--- src/rtl/approx_add_arbiter.sv ---
// Round-robin arbiter sharing one approximate adder between NUM_REQ requesters.
// The result register is tagged with the winning requester ID and counts completed handshakes.

module approx_add_core #(
  parameter int ADDER_LENGTH   = 16,
  parameter int IMPRECISE_PART = 8,
  localparam int HI_W          = ADDER_LENGTH - IMPRECISE_PART
) (
  input  logic [HI_W-1:0]           a_hi,
  input  logic                      a_round,
  input  logic [ADDER_LENGTH-1:0]   b,
  output logic [ADDER_LENGTH:0]     sum
);

  logic [HI_W:0] carry;

  // The top bit of A's discarded low part is folded in as the carry-in.
  assign carry[0] = a_round;

  for (genvar i = 0; i < HI_W; i++) begin : g_fa
    logic p;
    assign p          = a_hi[i] ^ b[IMPRECISE_PART+i];
    assign sum[IMPRECISE_PART+i] = p ^ carry[i];
    assign carry[i+1] = (a_hi[i] & b[IMPRECISE_PART+i]) | (carry[i] & p);
  end

  assign sum[ADDER_LENGTH]           = carry[HI_W];
  assign sum[IMPRECISE_PART-1:0]     = b[IMPRECISE_PART-1:0];

endmodule

module approx_add_rr_pick #(
  parameter int NUM_REQ = 4,
  parameter int ID_W    = $clog2(NUM_REQ)
) (
  input  logic [NUM_REQ-1:0] req_valid,
  input  logic [ID_W-1:0]    rr_ptr,
  input  logic               enable,
  output logic [NUM_REQ-1:0] grant,
  output logic [ID_W-1:0]    grant_idx,
  output logic               grant_any
);

  int scan_idx;

  // Scan from the slot after the last winner, wrapping around.
  always_comb begin
    grant     = '0;
    grant_idx = '0;
    grant_any = 1'b0;
    scan_idx  = 0;
    for (int k = 1; k <= NUM_REQ; k++) begin
      scan_idx = int'(rr_ptr) + k;
      if (scan_idx >= NUM_REQ) scan_idx = scan_idx - NUM_REQ;
      if (enable && !grant_any && req_valid[scan_idx]) begin
        grant_any        = 1'b1;
        grant[scan_idx]  = 1'b1;
        grant_idx        = ID_W'(scan_idx);
      end
    end
  end

endmodule

module approx_add_arbiter #(
  parameter int NUM_REQ        = 4,
  parameter int ADDER_LENGTH   = 16,
  parameter int IMPRECISE_PART = 8,
  parameter int ID_W           = $clog2(NUM_REQ)
) (
  input  logic                              clk,
  input  logic                              rst_n,
  input  logic [NUM_REQ-1:0]                req_valid,
  output logic [NUM_REQ-1:0]                req_ready,
  input  logic [NUM_REQ*ADDER_LENGTH-1:0]   req_a,
  input  logic [NUM_REQ*ADDER_LENGTH-1:0]   req_b,
  output logic                              res_valid,
  input  logic                              res_ready,
  output logic [ADDER_LENGTH:0]             res_sum,
  output logic [ID_W-1:0]                   res_id,
  output logic [15:0]                       txn_count
);

  localparam int HI_W = ADDER_LENGTH - IMPRECISE_PART;

  logic                    can_accept;
  logic                    arb_en;
  logic [NUM_REQ-1:0]      grant;
  logic [ID_W-1:0]         grant_idx;
  logic                    grant_any;
  logic [ID_W-1:0]         rr_ptr;
  logic [HI_W-1:0]         op_a_hi;
  logic                    op_a_round;
  logic [ADDER_LENGTH-1:0] op_b;
  logic [ADDER_LENGTH:0]   sum_next;
  logic                    xfer;
  logic                    drain;

  assign can_accept = !res_valid || res_ready;
  // Gating with rst_n keeps req_ready low for the whole time reset is held.
  assign arb_en     = can_accept && rst_n;

  approx_add_rr_pick #(
    .NUM_REQ (NUM_REQ),
    .ID_W    (ID_W)
  ) u_pick (
    .req_valid (req_valid),
    .rr_ptr    (rr_ptr),
    .enable    (arb_en),
    .grant     (grant),
    .grant_idx (grant_idx),
    .grant_any (grant_any)
  );

  assign req_ready = grant;
  assign xfer      = grant_any;
  assign drain     = res_valid && res_ready;

  always_comb begin
    op_a_hi    = req_a[int'(grant_idx)*ADDER_LENGTH + IMPRECISE_PART +: HI_W];
    op_a_round = req_a[int'(grant_idx)*ADDER_LENGTH + IMPRECISE_PART - 1];
    op_b       = req_b[int'(grant_idx)*ADDER_LENGTH +: ADDER_LENGTH];
  end

  approx_add_core #(
    .ADDER_LENGTH   (ADDER_LENGTH),
    .IMPRECISE_PART (IMPRECISE_PART)
  ) u_add (
    .a_hi    (op_a_hi),
    .a_round (op_a_round),
    .b       (op_b),
    .sum     (sum_next)
  );

  always_ff @(posedge clk or negedge rst_n) begin
    if (!rst_n) begin
      res_valid <= 1'b0;
      res_sum   <= '0;
      res_id    <= '0;
      rr_ptr    <= ID_W'(NUM_REQ - 1);
    end else if (xfer) begin
      res_valid <= 1'b1;
      res_sum   <= sum_next;
      res_id    <= grant_idx;
      rr_ptr    <= grant_idx;
    end else if (drain) begin
      res_valid <= 1'b0;
    end
  end

  always_ff @(posedge clk or negedge rst_n) begin
    if (!rst_n) begin
      txn_count <= '0;
    end else if (drain) begin
      txn_count <= txn_count + 16'd1;
    end
  end

endmodule

--- config.mk ---
export PLATFORM = asap7
export DESIGN_NAME = approx_add_arbiter
export DESIGN_NICKNAME = d
export VERILOG_FILES = /design/src/rtl/approx_add_arbiter.sv
export SDC_FILE = /design/constraint.sdc
export NUM_CORES = 1
export LEC_CHECK = 0
export ABC_CLOCK_PERIOD_IN_PS = 510
export BUFFER_PORTS_ARGS = -buffer_cell BUFx2_ASAP7_75t_R
export CAP_MARGIN = 20
export CORE_ASPECT_RATIO = 0.5
export CORE_MARGIN = 1.5
export CORE_UTILIZATION = 45
export CORNER = BC
export CTS_CLUSTER_DIAMETER = 8
export DETAILED_ROUTE_END_ITERATION = 10
export PLACE_DENSITY_LB_ADDON = 0.2
export SYNTH_ARGS = -nofsm -noshare
export SYNTH_HDL_FRONTEND = slang
export SYNTH_SLANG_ARGS = --single-unit
--- constraint.sdc ---
# times in ps, capacitances in fF
create_clock -name clk -period 510 [get_ports clk]
set_input_delay 25.5 -clock clk [delete_from_list [all_inputs] [get_ports clk]]
set_output_delay 25.5 -clock clk [all_outputs]
set_load 2 [all_outputs]
==> impl_metrics.py <==
metrics = {
    "cells_and_area": {
        "n_antenna_cell": 0,
        "final_util": 0.6424,
        "nets": 735,
        "drive_gt1_frac": 0.5447,
        "fillers": 590,
        "synthToLayoutAreaGrowth_pct": 36.45,
    },
    "sta": {
        "hold_ws_ps": 4.813,
        "setup_viol": 0,
        "max_slew.worst_pin.slew_ps": 94.25,
        "setup_slack_ps": 3.828,
        "setup-tns-final_ps": 0,
        "slew_headroom": 0.7055,
        "fin_crit_ps": 506.2,
        "fmax_ghz": 1.976,
        "skew_ps": 2.871,
        "rsz0062_at_grt": "yes",
        "drv_slew": 0,
        "hold_violations": 0,
        "finalCritPeriodShare": 0.9925,
    },
    "clock_tree": {
        "cts_root_buffer": "BUFx4",
        "cts.sinks": 38,
        "clk_path_buf_depth": 2,
        "numCtsBuffers": 5,
        "clock_tree.htree_level_count": 2,
        "clkLatencyLatePin_ps": 44,
        "cts_tree": "done",
        "clk_pin_slew_ps": 20,
    },
    "die": {
        "die_w_um": 17.66,
        "start_util": 0.4708,
        "rows": 26,
        "dieArea_um2": 182.4,
        "fp.dieH_um": 10.33,
        "core_um2": 102.7,
        "io_pins": 175,
    },
    "routing": {
        "routed-via-count": 4710,
        "m3_length_um": 602,
        "m4WireLength_um": 175,
        "wl_per_cell_um": 2.188,
        "first_iter_violations": 79,
        "dr.pass1.iters": 5,
        "viasPerCell": 7.302,
        "wl_um": 1411,
        "drc": 0,
        "ant_nets": 0,
        "wl_m2_um": 475,
    },
    "synthesis": {
        "synthDistinctLibCells": 28,
        "synth_area_um2": 48.36,
        "syn_area_per_cell_um2": 0.1266,
        "synthCells": 382,
        "synth_seq_cells": 38,
        "yosys_warnings": 1,
        "synth-seq-area-share": 0.2979,
    },
    "power_and_ir_drop": {
        "powerDensity_nw_per_um2": 19120,
        "p_total_w": 0.001262,
        "ir_worst_vdd_mv": 4.780,
        "cellLeakagePower_nw": 36.23,
    },
    "worst_setup_path": {
        "r2r_end": "res_sum[15]",
        "reg2reg_from": "rr_ptr[1]",
        "arrival_ps": 536,
        "critPathKind": "reg -> reg",
        "cp-end-kind": "flip-flop",
        "critPathRequiredTime_ps": 540,
        "regToRegSetupSlack_ps": 4,
        "ff2ff_path_depth": 24,
        "crit_path_max_fanout": 15,
        "start_kind": "flip-flop",
    },
    "grt": {
        "grt-ovfl-total": 0,
        "grt_pass1_vias": 4319,
        "grt_use_total": 0.09139,
        "grt_pass1_wl_um": 2137,
        "grt_max_degree": 35,
    },
    "place": {
        "portBuffers": 146,
        "place_hpwl_um": 1129,
        "gp_congestion": 0.5525,
        "place_ws_ps": -10.60,
    },
    "worst_hold_path": {
        "hold_depth": 3,
        "hold_path_class": "in -> reg",
        "hp-start": "res_ready",
        "hold_end": "txn_count[0]",
    },
    "outcome": {
        "status": "finished clean",
    },
    "run": {
        "cap_violations": 0,
    },
}
state kept, by name, indices dropped and copies added, names as in the netlist:
signal,flops
res_id,2
rr_ptr,2
res_valid,1
res_sum,17
txn_count,16
cells by family after synthesis:
group	Yosys count	synth area share
compound gates	169	0.4016
xor+xnor	8	0.02683
fa+ha+maj	8	0.03377
buf+inv	81	0.09376
flops	38	0.2979
other cells	1	0.0009044
simple gates	77	0.1453
power breakdown:
group / switching, W / internal (W)
Combinational: 0.000479 / 0.000480
Clock: 0.0000416 / 0.0000467
Sequential: 0.0000293 / 0.000185
worst max-delay path: stages, from the launching register on:
cell,delay (ps)
DFFASRHQNx1,44
BUFx6f,20
NAND2x1,7
OA211x2,29
AO221x1,27
AO21x2,22
BUFx6f,15
OA211x2,25
AO221x1,25
OAI21x1,9
FAx1,24
FAx1,20
INVx1,13
FAx1,18
INVx1,12
FAx1,16
INVx1,13
FAx1,17
INVx1,12
FAx1,17
INVx1,12
FAx1,24
FAx1,34
AND3x1,21
AO21x1,12
synth_stat cells, drive strengths merged:
cell	instances	area, um^2
OA211	54	6.299
INV	48	2.100
AO21	43	3.762
DFFASRHQN	38	14.41
BUF	33	2.435
AO221	24	3.499
OA21	22	2.245
AND2	19	1.662
NAND2	19	1.662
OAI21	14	1.633
OR3	13	1.152
FA	8	1.633
XNOR2	8	1.298
AND3	6	0.5395
AOI21	5	0.5832
OR2	5	0.4374
OR4	5	0.5103
OR5	5	0.5832
AOI221	4	0.8165
AND4	3	0.3062
AO211	2	0.4666
NOR2	2	0.1750
AO32	1	0.1166
TIEHI	1	0.04374
worst max path at each step:
stage,from,to,slack (ps),cells past startpoint
2_1_floorplan,rr_ptr[0],res_sum[15],1,25
3_3_place_gp,rr_ptr[0],res_sum[15],-8,22
3_5_place_dp,rr_ptr[0],res_sum[15],-11,23
4_1_cts,rr_ptr[0],res_sum[15],0.9,24
5_1_grt,rr_ptr[0],res_sum[15],-13,24
6_report,rr_ptr[1],res_sum[15],4,24
final cells by class:
type	count	area (um^2)	area share
Multi-Input combinational cell	262	29.58	0.4483
Tap cell	52	1.516	0.02298
Timing Repair Buffer	199	15.66	0.2373
Sequential cell	38	14.41	0.2183
Clock buffer	7	0.9185	0.01392
Tie cell	38	1.662	0.02519
Clock inverter	1	0.08748	0.001326
Inverter	48	2.158	0.03270
what timing repair did:
| item | CTS | global route |
|---|---|---|
| endpoints found under the hold margin | 6 | 0 |
| setup buffers | 9 | 0 |
| hold buffers | 6 | 0 |
| resized for setup | 4 | 5 |
| gates cloned | 0 | 0 |
| setup endpoints to repair | 1 | 2 |
| pin swaps | 8 | 12 |
routing by layer:
| layer | track usage | part of all wire | vias to the layer above |
|---|---|---|---|
| M4 | 0.02744 | 0.12 | 128 |
| M7 | 0 | 0 | - |
| M1 | - | - | 1761 |
| M2 | 0.2020 | 0.34 | 2420 |
| M5 | 0.06354 | 0.11 | 0 |
| M3 | 0.1582 | 0.43 | 401 |
| M6 | 0 | 0 | 0 |
layout by cell type (no fill, tap or decap), types with 7 or more instances in the layout:
cell type and n:
DFFASRHQNx1 38, OAI21x1 14, NAND2x1 19, BUFx3 39, AO221x1 24, AO21x1 42
OR3x1 12, AND2x2 17, TIEHIx1 38, INVx1 46, OA211x2 54, BUFx2 152
FAx1 8, XNOR2x2 7, BUFx6f 8, OA21x2 22
through the flow:
step                      instances  instance area [um^2]
after CTS                       645                 65.81
after detailed placement        622                 63.35
after floorplan                 419                 50.14
final                           645                 65.99
after global routing            645                 65.99
after global placement          622                 63.35
Power figures use the tool's default switching activity.
